`src/rtl/bi_piso_pkg.sv`:
```
`default_nettype none
// ============================================================================
// Package     : bi_piso_pkg
// Description : Shared FSM and bit-order encodings for the bi shift-register family.
// Revision    : 1.0 - initial release
// ============================================================================
package bi_piso_pkg;

    localparam logic [0:0] ST_IDLE  = 1'b0;
    localparam logic [0:0] ST_SHIFT = 1'b1;

    localparam logic DIR_MSB_FIRST = 1'b0;
    localparam logic DIR_LSB_FIRST = 1'b1;

    // Bit-counter width; never narrower than one bit.
    function automatic int cnt_width(input int msb);
        return (msb > 2) ? $clog2(msb) : 1;
    endfunction

endpackage
`default_nettype wire

```
`src/rtl/bi_piso_if.sv`:
```
`default_nettype none
// ============================================================================
// Interface   : bi_piso_if
// Description : Load handshake, shift control and serial output of bi_piso.
// Revision    : 1.0 - initial release
// ============================================================================
interface bi_piso_if #(
    parameter int MSB = 16
) ();

    logic           en;
    logic           dir;
    logic           load_valid;
    logic           load_ready;
    logic [MSB-1:0] din;
    logic           sout;
    logic           sout_valid;
    logic           last;
    logic           busy;

    modport master (
        output en, dir, load_valid, din,
        input  load_ready, sout, sout_valid, last, busy
    );

    modport slave (
        input  en, dir, load_valid, din,
        output load_ready, sout, sout_valid, last, busy
    );

endinterface
`default_nettype wire

```
`src/rtl/bi_bit_cnt.sv`:
```
`default_nettype none
// ============================================================================
// Module      : bi_bit_cnt
// Description : Bit-position counter for one word, with final-bit compare.
// Revision    : 1.0 - initial release
// ============================================================================
module bi_bit_cnt
    import bi_piso_pkg::*;
#(
    parameter int MSB = 16,
    localparam int CW = cnt_width(MSB)
) (
    input  wire logic          clk,
    input  wire logic          rst,
    input  wire logic          clr,
    input  wire logic          inc,
    output logic [CW-1:0]      cnt,
    output logic               is_last
);

    localparam logic [CW-1:0] C_LAST_IDX = CW'(MSB - 1);

    // Saturates at the final index so a non-power-of-2 width never wraps.
    always_ff @(posedge clk) begin
        if (rst) begin
            cnt <= '0;
        end else if (clr) begin
            cnt <= '0;
        end else if (inc && !is_last) begin
            cnt <= cnt + CW'(1);
        end
    end

    assign is_last = (cnt == C_LAST_IDX);

endmodule
`default_nettype wire

```
`src/rtl/bi_piso.sv`:
```
`default_nettype none
// ============================================================================
// Module      : bi_piso
// Description : Parallel-in, serial-out bidirectional shift register (bi transmitter).
// Revision    : 1.0 - initial release
// ============================================================================
module bi_piso
    import bi_piso_pkg::*;
#(
    parameter int MSB = 16
) (
    input  wire logic clk,
    input  wire logic rst,
    bi_piso_if.slave  bus
);

    localparam int CW = cnt_width(MSB);

    logic [0:0]     r_state;
    logic [MSB-1:0] r_shreg;
    logic           r_dir;

    logic [CW-1:0]  w_cnt_unused;
    logic           w_last;
    logic           w_in_shift;
    logic           w_ready;
    logic           w_accept;
    logic           w_advance;
    logic           w_busy;

    assign w_in_shift = (r_state == ST_SHIFT);
    // Ready during the final enabled bit lets the next word follow with no bubble.
    assign w_ready    = ~rst & (~w_in_shift | (w_last & bus.en));
    assign w_accept   = bus.load_valid & w_ready;
    assign w_advance  = w_in_shift & bus.en & ~w_last;
    assign w_busy     = w_in_shift & ~rst;

    bi_bit_cnt #(
        .MSB (MSB)
    ) u_bit_cnt (
        .clk     (clk),
        .rst     (rst),
        .clr     (w_accept),
        .inc     (w_advance),
        .cnt     (w_cnt_unused),
        .is_last (w_last)
    );

    always_ff @(posedge clk) begin
        if (rst) begin
            r_state <= ST_IDLE;
            r_shreg <= '0;
            r_dir   <= DIR_MSB_FIRST;
        end else if (w_accept) begin
            r_state <= ST_SHIFT;
            r_shreg <= bus.din;
            r_dir   <= bus.dir;
        end else if (w_advance) begin
            if (r_dir == DIR_MSB_FIRST) begin
                r_shreg <= r_shreg << 1;
            end else begin
                r_shreg <= r_shreg >> 1;
            end
        end else if (w_in_shift && bus.en) begin
            r_state <= ST_IDLE;
        end
    end

    assign bus.load_ready = w_ready;
    assign bus.busy       = w_busy;
    assign bus.sout_valid = w_busy;
    assign bus.last       = w_busy & w_last;
    assign bus.sout       = w_busy & ((r_dir == DIR_LSB_FIRST) ? r_shreg[0] : r_shreg[MSB-1]);

endmodule
`default_nettype wire
```
`src/flat_wrapper.sv`:
```
// flat-port wrapper written by rule: the top's interface ports become plain ports
module bi_piso_flat import bi_piso_pkg::*;
#(
    parameter int MSB = 16
)
  (clk, rst, bus_en, bus_dir, bus_load_valid, bus_din, bus_load_ready, bus_sout, bus_sout_valid, bus_last, bus_busy);
  bi_piso_if #(.MSB(MSB)) bus_i ();
  input  wire logic clk;
  input  wire logic rst;
  input wire logic [$bits(bus_i.en)-1:0] bus_en;
  input wire logic [$bits(bus_i.dir)-1:0] bus_dir;
  input wire logic [$bits(bus_i.load_valid)-1:0] bus_load_valid;
  input wire logic [$bits(bus_i.din)-1:0] bus_din;
  output wire logic [$bits(bus_i.load_ready)-1:0] bus_load_ready;
  output wire logic [$bits(bus_i.sout)-1:0] bus_sout;
  output wire logic [$bits(bus_i.sout_valid)-1:0] bus_sout_valid;
  output wire logic [$bits(bus_i.last)-1:0] bus_last;
  output wire logic [$bits(bus_i.busy)-1:0] bus_busy;
  assign bus_i.en = bus_en;
  assign bus_i.dir = bus_dir;
  assign bus_i.load_valid = bus_load_valid;
  assign bus_i.din = bus_din;
  assign bus_load_ready = bus_i.load_ready;
  assign bus_sout = bus_i.sout;
  assign bus_sout_valid = bus_i.sout_valid;
  assign bus_last = bus_i.last;
  assign bus_busy = bus_i.busy;
  bi_piso #(.MSB(MSB)) u_core (.clk(clk), .rst(rst), .bus(bus_i));
endmodule
```
`config.mk`:
```
export PLATFORM = ihp-sg13g2
export DESIGN_NAME = bi_piso_flat
export DESIGN_NICKNAME = d
export VERILOG_FILES = /design/src/rtl/bi_piso_pkg.sv /design/src/rtl/bi_piso_if.sv /design/src/rtl/bi_bit_cnt.sv /design/src/rtl/bi_piso.sv /design/src/flat_wrapper.sv
export SDC_FILE = /design/constraint.sdc
export NUM_CORES = 1
export LEC_CHECK = 0
export ABC_AREA = 1
export ABC_CLOCK_PERIOD_IN_PS = 1400
export BUFFER_PORTS_ARGS = -buffer_cell sg13g2_buf_2
export CAP_MARGIN = 10
export CORE_AREA = 25 25 99 102
export CTS_CLUSTER_SIZE = 5
export DETAILED_ROUTE_END_ITERATION = 12
export DIE_AREA = 0 0 124 127
export GPL_TIMING_DRIVEN = 0
export PLACE_DENSITY_LB_ADDON = 0.1
export SYNTH_ARGS = -nofsm -noshare
export SYNTH_HDL_FRONTEND = slang
export SYNTH_HIERARCHICAL = 1
export SYNTH_SLANG_ARGS = --single-unit
```
`constraint.sdc`:
```
create_clock -name clk -period 1.4 [get_ports clk]
set_input_delay 0.28 -clock clk [delete_from_list [all_inputs] [get_ports clk]]
set_output_delay 0.28 -clock clk [all_outputs]
set_load 0.02 [all_outputs]
```
==> results of run 1 <==
-- per-layer routing --
layer	up-vias	global-route usage, %	part of all wire [%]	wire, um
Metal1	906	-	-	-
Metal5	-	0	0	0
Metal2	704	13.9	54	3280
Metal4	0	0	2.1	127
Metal3	34	8.63	44	2700
-- worst paths after layout --
kind	to	slack, ns	cells past startpoint
max	bus_load_ready	0.05	7
min	u_core/r_shreg[10]$_SDFFE_PP0P_	0.30	3
max reg2reg	u_core/u_bit_cnt/cnt[2]$_SDFFE_PP0P_	0.07	13
min reg2reg	u_core/u_bit_cnt/cnt[3]$_SDFFE_PP0P_	0.33	2
-- synthesized netlist by cell type (all sizes together) --
master	n	area, um^2
a21oi	19	232
buf	18	250
dfrbpq	22	1080
inv	41	230
nand2	68	581
nand2b	1	9.07
nand3	20	181
nand4	16	174
nor2	9	65.3
nor2b	4	36.3
nor3	3	27.2
o21ai	17	154
tiehi	2	14.5
-- registers in the layout, indices dropped and copies added, names as in the netlist --
signal / cells
u_core/r_state: 1
u_core/r_dir: 1
u_core/u_bit_cnt/cnt: 4
u_core/r_shreg: 16
-- metrics by stage --
step                      setup WS, ns  setup TNS, ns
after floorplan                  0.236              0
after global placement          0.0684              0
after detailed placement        -0.174          -2.81
after CTS                      0.00731              0
after global routing           -0.0121        -0.0234
final                           0.0514              0
-- cells by family after synthesis --
group | Yosys count
AOI/OAI and AO/OA | 36
buffers and inverters | 59
DFF | 22
other | 2
and+or+nand+nor | 121
-- tightest hold or removal path: cells and delay by family --
| family | cells | cell delay, ns |
|---|---|---|
| buf+inv | 2 | 0.15 |
| compound gates | 1 | 0.03 |
-- cell usage in the layout, fill, tap and decap left out, drive strengths merged --
cell / n
buf: 72
nand2: 68
inv: 43
tiehi: 22
dfrbpq: 22
nand3: 20
a21oi: 19
o21ai: 17
nand4: 16
nor2: 9
nor2b: 4
nor3: 3
nand2b: 1
-- cell type report --
class                           instances  area, um^2
Sequential cell                        22        1090
Timing Repair Buffer                   49         450
Clock buffer                            5        72.6
Clock inverter                          2        10.9
Buffer                                 18         276
Tie cell                               22         160
Multi-Input combinational cell        157        1480
Fill cell                             268        1510
Inverter                               41         230
-- power by group through the flow --
stage                     Combinational, uW  Sequential, uW  Clock [uW]
after floorplan                         155             915           0
after global placement                  205             921           0
after detailed placement                218             921           0
after CTS                               227             910         292
after global routing                    266             912         324
final                                   241             911         291
-- timing repair --
| item | in CTS | in global routing |
|---|---|---|
| gates resized for setup | 16 | 10 |
| endpoints found under the setup margin | 20 | 15 |
| pin swaps | 1 | 5 |
| setup buffers | 2 | 7 |
==> results.cfg, run 1 <==
[cts]
insertion_delay_ns = 0.20
tritoncts = done
cts.sinks = 22
htree_levels = 2
cts_buffers = 5
cts_hold_buf = 0
clockBufferDepth = 2
clk_pin_slew_ns = 0.04
cts_root_buf = buf_4

[grt]
grt_pass1_wl_um = 9680
grt_max_degree = 9
antenna_found_initial = 0
grt_usage_pct = 5.46
first_global_vias = 1625
grt_overflow = 0

[sta]
max-slew-margin-rel_pct = 91.9
drv_fanout = 0
finalCriticalPeriod_ns = 1.35
fmaxAchievable_ghz = 0.741
setup_viol = 0
hold_viol_final = 0
slew_viol_final = 0
min_period_over_period_pct = 96.3
timing.hold.ws_ns = 0.300
skew_ns = 0.00435
rsz0062_at_grt = true
tightest_slew_ns = 0.203

[place]
postPlaceCellArea_um2 = 3510
gp_congestion = 0.493
dp_hpwl_um = 4490
port_buffers = 24
dpl.cell_count = 300

[yosys]
ys_seq_area_share_pct = 35.5
synth-simple-area-share_pct = 35.4
muxShareOfSynthArea_pct = 0
ys_warn_count = 5
synth_comb_area_leader = simple AND/OR/NAND/NOR gates
ys_types = 21
syn_area_per_cell_um2 = 12.6
syn_inst = 240
synthesis.area_um2 = 3030
synth_xor_area_share_pct = 0
ys_seq_elements = 22
synth_compound_area_share_pct = 12.7

[floorplanning]
io_pins = 26
dieArea_um2 = 15700
die_h_um = 127
die_x_um = 124
start_util_pct = 57.5
core_um2 = 5270
taps = 0
num_rows = 19

[status]
outcome = finished, final reports clean

[worst_setup_path]
critPathSlowestCell = buf_2
reg2reg_from = u_core/u_bit_cnt/cnt[3]$_SDFFE_PP0P_
cp_max_fo = 8
crit_top_cell = buf_2
cp_top_family = buffers and inverters
setup.worst_path.start = rst
cp-end-kind = primary output
required_ns = 1.12
timing.critical_path.from_type = primary input
worstPathCellList = buf_2 > buf_2 > buf_2 > buf_1 > buf_2 > nor2_2 > buf_2
critical-path-max-stage-delay_ns = 0.18
critPathKind = primary input to primary output
path_buf_inv = 6
arrival_ns = 1.07

[flow_run]
maxCapViolations = 0

[detailed_routing]
drtPass1Iterations = 5
remaining_drc_errors = 0
wl_um = 6110
vias = 1644
wl_per_cell_um = 19.3
antenna_left = 0
drt_iter0_markers = 81
vias_per_cell = 5.20

[pwr]
p_switching_uw = 304
p_clk_share_pct = 20.1
comb_power_share_pct = 16.7
peakVddDrop_mv = 5.93
p_leak_uw = 0.116
internal_power_uw = 1140
total_power_uw = 1440
power_frac_seq_pct = 63.1
power_density_nw_per_um2 = 384
swShare_pct = 21.1

[cells_and_area]
final_area_um2 = 3760
finalNonFillerCells = 316
nets = 337
final_util_pct = 71.3
syn_to_final_growth_pct = 24.0
layout-drive-gt1-share_pct = 30.4
diodes = 0

[worst_hold_path]
hold_start = rst
hold_class = primary input to register
No activity file was read; power rests on OpenSTA's default activity.
==> inputs of run 2 (changes only) <==
CTS_BUF_LIST = sg13g2_buf_16   (was default)
MAX_ROUTING_LAYER = Metal4   (was default)
REMOVE_ABC_BUFFERS = 1   (was default)
==> run 2 against run 1 <==
Net effect:
- sequential cell count is the same
- die area unchanged
- largest power group unchanged
- cell count is 3.5% lower
- critical path type is now register to register
- non-clock buffer count is 11 lower
- worst setup slack better by 0.073 ns
- power up 29%
- highest routed layer unchanged
- critical path depth grew 5
- register-to-register slack better by 0.05 ns
- first-iteration DRC count rose by 32%
==> results.cfg, run 2 (synthesis results as in run 1) <==
[cells_and_area]
n_fill_cell = 265
syn_to_final_growth_pct = 23.6
largestRegisters = u_core/r_shreg (16), u_core/u_bit_cnt/cnt (4)
finalNonFillerCells = 305
mostFrequentLayoutCells = 42 x nand2_1, 41 x inv_1, 27 x buf_2
largest-register = u_core/r_shreg
largest_reg_flops = 16
layout-drive-gt1-share_pct = 27.5
final_util_pct = 71.1
nets = 326
diodes = 0
layout_commonest_cell = nand2_1

[floorplanning]
start_util_pct = 57.5
num_rows = 19
die_h_um = 127
core_um2 = 5270
die_x_um = 124
dieArea_um2 = 15700
taps = 0
io_pins = 26

[sta]
rsz0062_at_grt = false
setup_viol = 0
drv_fanout = 0
max-slew-margin-rel_pct = 90.1
min_period_over_period_pct = 91.1
fin_setup_tns_ns = 0
slew_viol_final = 0
fmaxAchievable_ghz = 0.784
skew_ns = 0.00137
hold_viol_final = 0
finalCriticalPeriod_ns = 1.28
tightest_slew_ns = 0.247

[cts]
tritoncts = done
cts_buffers = 5
insertion_delay_ns = 0.14
htree_levels = 2
cts_root_buf = buf_16
cts.sinks = 22
cts_hold_buf = 0
clk_pin_slew_ns = 0.02
clockBufferDepth = 2

[place]
dpl.cell_count = 293
gp_congestion = 0.632
dp_hpwl_um = 4340
port_buffers = 25

[worst_hold_path]
hold-path-cell-count = 2
hold_class = register to register
worstHoldEndpoint = u_core/r_shreg[12]$_SDFFE_PP0P_
hold_start = u_core/r_shreg[12]$_SDFFE_PP0P_

[worst_setup_path]
arrival_ns = 1.29
timing.critical_path.from_type = register
r2r_slack_ns = 0.12
critical-path-max-stage-delay_ns = 0.21
cp_top_family = simple AND/OR/NAND/NOR gates
r2r-end = u_core/r_shreg[15]$_SDFFE_PP0P_
crit_top_cell = nand2_2
cp_max_fo = 8
path_buf_inv = 3
critPathSlowestCell = dfrbpq_2
required_ns = 1.42
reg2reg_from = u_core/u_bit_cnt/cnt[0]$_SDFFE_PP0P_
worstPathCellList = nand2_2 > nor2_2 > nand2_2 > nand2_2 > buf_8 > nand3_1 > buf_4 > buf_2 > nand2_1 > nor2b_1 > nor2_1 > nor2b_1
worstRegToRegCells = 12
critPathKind = register to register
cp-end-kind = register

[pwr]
peakVddDrop_mv = 4.07
power_density_nw_per_um2 = 498
p_leak_uw = 0.118

[detailed_routing]
antenna_left = 0
remaining_drc_errors = 0
drtPass1Iterations = 4
vias = 1598
vias_per_cell = 5.24
drt_iter0_markers = 107
wl_um = 5890
wl_per_cell_um = 19.3

[grt]
grt_pass1_wl_um = 9590
antenna_found_initial = 0
grt_usage_pct = 7.50
grt_max_degree = 9
grt_overflow = 0
first_global_vias = 1631

[status]
outcome = finished, final reports clean

[flow_run]
maxCapViolations = 0
==> run 2: worst min-delay path, cell delays in order, from the launching register on <==
cell and delay, ns:
dfrbpq_1 0.18, nand3_1 0.05, a21oi_1 0.06
==> run 2: cell type report <==
type                       instances  area (um^2)  share of cell area (%)
timing repair buffer              56          572                    15.2
tie                               22          160                    4.26
sequential                        22         1080                    28.8
multi-input combinational        157         1470                    39.2
clock buffer                       5          227                    6.05
clock inverter                     2         10.9                   0.290
inverter                          41          230                    6.14
==> run 2: where the power goes <==
group	internal (uW)	switching (uW)
sequential	898	17.8
clock	524	208
combinational	92.1	126
total	1510	352
==> run 2: metal layers <==
layer / up-vias / global-route usage, % / wire (um)
Metal1: 886 / - / -
Metal2: 685 / 13.4 / 3190
Metal3: 27 / 8.70 / 2610
Metal4: 0 / 0 / 82
Metal5: - / - / 0
==> run 2: worst max-delay path by stage <==
stage          slack, ns                         endpoint  cells past startpoint                                  from
4_1_cts             0.04  u_core/r_shreg[10]$_SDFFE_PP0P_                     11                                   rst
5_1_grt             0.02  u_core/r_shreg[10]$_SDFFE_PP0P_                     11  u_core/u_bit_cnt/cnt[3]$_SDFFE_PP0P_
3_3_place_gp       -1.09        u_core/r_dir$_SDFFE_PP0P_                      5                                   rst
2_1_floorplan      -0.48        u_core/r_dir$_SDFFE_PP0P_                      7  u_core/u_bit_cnt/cnt[0]$_SDFFE_PP0P_
3_5_place_dp       -0.57   u_core/r_shreg[1]$_SDFFE_PP0P_                     11                                   rst
6_report            0.12  u_core/r_shreg[15]$_SDFFE_PP0P_                     12  u_core/u_bit_cnt/cnt[0]$_SDFFE_PP0P_
==> run 2: per-stage QoR <==
stage / setup WS [ns] / power, uW / hold WS (ns) / instance area, um^2
after global routing: 0.0207 / 1930 / 0.328 / 3750
after CTS: 0.0438 / 1860 / 0.318 / 3640
after floorplan: -0.484 / 1040 / 0.290 / 2930
after detailed placement: -0.567 / 1110 / 0.314 / 3340
final: 0.124 / 1870 / 0.319 / 3750
after global placement: -1.09 / 1100 / 0.307 / 3160
==> run 2: what timing repair did <==
| action | 4_1_cts | 5_1_grt |
|---|---|---|
| pin swaps | 0 | 1 |
| setup buffers | 1 | 8 |
| setup endpoints to repair | 22 | 21 |
| gates resized for setup | 21 | 8 |
==> inputs of run 3 (changes only) <==
ABC_CLOCK_PERIOD_IN_PS = 1200   (was 1400)
BUFFER_PORTS_ARGS = default   (was -buffer_cell sg13g2_buf_2)
CORE_AREA = 25 25 96 99   (was 25 25 99 102)
DIE_AREA = 0 0 121 124   (was 0 0 124 127)
DONT_BUFFER_PORTS = 1   (was default)
SETUP_SLACK_MARGIN = 0.15   (was default)
clock period = 1.2 ns   (was 1.4 ns; I/O delays follow)
==> run 3 against run 2 <==
Net effect:
- the run now ends with setup timing unresolved
- worst setup slack got worse by 0.35 ns
- routed wire length increased by 20%
- critical path depth increased by 2
- non-clock buffer count unchanged
- clock power increased by 15%
- die area decreased by 4.7%
- design area increased by 4.6%
- register-to-register slack got worse by 0.35 ns
- clock skew about the same
- global-route usage increased by 0.65 points
- critical endpoint is now u_core/r_shreg[1]$_SDFFE_PP0P_
- largest cell class unchanged
==> results.cfg, run 3 (synthesis results as in run 1) <==
[detailed_routing]
wl_per_cell_um = 23.2
antenna_left = 0
wl_um = 7090
vias_per_cell = 5.61
drtPass1Iterations = 4
vias = 1710
remaining_drc_errors = 0
drt_iter0_markers = 120

[cells_and_area]
largest_reg_flops = 16
layout_commonest_cell = inv_1
mostFrequentLayoutCells = 39 x inv_1, 35 x nand2_1, 34 x buf_1
diodes = 0
n_fill_cell = 219
multi_input_area_um2 = 1540
largestRegisters = u_core/r_shreg (16), u_core/u_bit_cnt/cnt (4)
nets = 326
seqCellArea_um2 = 1090
syn_to_final_growth_pct = 29.4
largest-register = u_core/r_shreg
layout-drive-gt1-share_pct = 29.8

[floorplanning]
die_h_um = 124
taps = 0
num_rows = 19
die_x_um = 121
dieArea_um2 = 15000
io_pins = 26
core_um2 = 5070
start_util_pct = 59.9

[sta]
slew_viol_final = 0
hold_viol_final = 0
drv_fanout = 0
skew_ns = 0.00163
fin_setup_tns_ns = -4.58
min_period_over_period_pct = 119
rsz0062_at_grt = true
setup_viol = 23
max-slew-margin-rel_pct = 91.2
tightest_slew_ns = 0.222
fmaxAchievable_ghz = 0.700
finalCriticalPeriod_ns = 1.43
setup_ws_ns = -0.229

[cts]
insertion_delay_ns = 0.14
clk_pin_slew_ns = 0.02
tritoncts = done
clockBufferDepth = 2
cts.sinks = 22
cts_buffers = 5
cts_root_buf = buf_16
cts_hold_buf = 0
htree_levels = 2

[worst_setup_path]
cp_max_fo = 4
cp-end-kind = register
critPathSlowestCell = dfrbpq_2
required_ns = 1.21
cp_top_family = buffers and inverters
path_buf_inv = 6
critical-path-max-stage-delay_ns = 0.19
worstPathCellList = nand2_2 > nor2_2 > buf_1 > buf_2 > nand2_2 > nand2_2 > buf_8 > buf_16 > nand3_1 > buf_8 > buf_8 > nand2_2 > nand2_2 > a21oi_2
timing.critical_path.from_type = register
arrival_ns = 1.44
crit_top_cell = nand2_2
critPathKind = register to register

[pwr]
total_power_uw = 2190
power_density_nw_per_um2 = 559
p_clk_share_pct = 38.5
power_frac_seq_pct = 48.8
swShare_pct = 18.6
peakVddDrop_mv = 3.05
internal_power_uw = 1790
p_switching_uw = 408
p_leak_uw = 0.104
comb_power_share_pct = 12.6

[grt]
grt_overflow = 0
grt_pass1_wl_um = 9760
grt_max_degree = 22
first_global_vias = 1522
antenna_found_initial = 0
grt_usage_pct = 8.15

[status]
violations = setup timing
outcome = finished with violations

[place]
dp_hpwl_um = 4030
port_buffers = 0
gp_congestion = 0.600

[flow_run]
maxCapViolations = 0

[worst_hold_path]
hold_class = primary input to register
run 3: changes by cell type in the layout (fill, tap and decap cells not counted), moves of 7 or more:
cell,before,now
buf_2,27,9
buf_1,18,34
nand2_1,42,35
nand2_2,26,33
run 3: worst paths after layout:
check / slack [ns] / start / depth (start not counted) / endpoint
setup / recovery: -0.23 / u_core/u_bit_cnt/cnt[1]$_SDFFE_PP0P_ / 14 / u_core/r_shreg[1]$_SDFFE_PP0P_
hold / removal: 0.16 / rst / 1 / u_core/r_state$_SDFFE_PP0P_
setup reg to reg: -0.23 / u_core/u_bit_cnt/cnt[1]$_SDFFE_PP0P_ / 14 / u_core/r_shreg[1]$_SDFFE_PP0P_
hold reg to reg: 0.31 / u_core/r_shreg[12]$_SDFFE_PP0P_ / 2 / u_core/r_shreg[12]$_SDFFE_PP0P_
run 3: area by class of cell:
cell class	instances	area share, %
clock inverters	2	0.277
multi-input cells	157	39.3
clock buffers	5	5.78
flip-flops and latches	22	27.7
inverters	41	6.06
repair buffers	56	16.8
tie cells	22	4.07
run 3: power groups by stage:
| stage | clock, uW | combinational, uW | sequential (uW) |
|---|---|---|---|
| floorplan | 0 | 135 | 1080 |
| global placement | 0 | 161 | 1080 |
| detailed placement | 0 | 181 | 1070 |
| CTS | 857 | 233 | 1070 |
| global route | 888 | 302 | 1080 |
| finish | 845 | 277 | 1070 |
run 3: layer usage:
| metal | vias up | routed length, um | GRT usage, % |
|---|---|---|---|
| Metal1 | 887 | - | - |
| Metal2 | 758 | 3790 | 15.3 |
| Metal3 | 65 | 2890 | 8.69 |
| Metal4 | 0 | 408 | 0.338 |
| Metal5 | - | 0 | - |
run 3: stage by stage:
| step | instance area (um^2) | hold WS, ns | setup WS (ns) | cells | util, % |
|---|---|---|---|---|---|
| 2_1_floorplan | 2930 | 0.290 | -0.684 | 242 | - |
| 3_3_place_gp | 2930 | 0.303 | -1.19 | 242 | 57.8 |
| 3_5_place_dp | 3080 | 0.304 | -0.496 | 263 | 60.8 |
| 4_1_cts | 3720 | 0.159 | -0.0742 | 294 | 73.4 |
| 5_1_grt | 3920 | 0.146 | -0.309 | 305 | 77.4 |
| 6_report | 3920 | 0.156 | -0.229 | 305 | 77.4 |
run 3: timing repair:
item,4_1_cts,5_1_grt
pin swaps,9,13
endpoints found under the setup margin,25,25
setup buffers,24,11
gates resized for setup,45,26
run 3: worst register-to-register path: stages (launching register included):
cell and delay (ns):
dfrbpq_2 0.19, nand2_2 0.07, nor2_2 0.10, buf_1 0.10, buf_2 0.08, nand2_2 0.05, nand2_2 0.05, buf_8 0.08
buf_16 0.06, nand3_1 0.16, buf_8 0.15, buf_8 0.08, nand2_2 0.03, nand2_2 0.05, a21oi_2 0.06
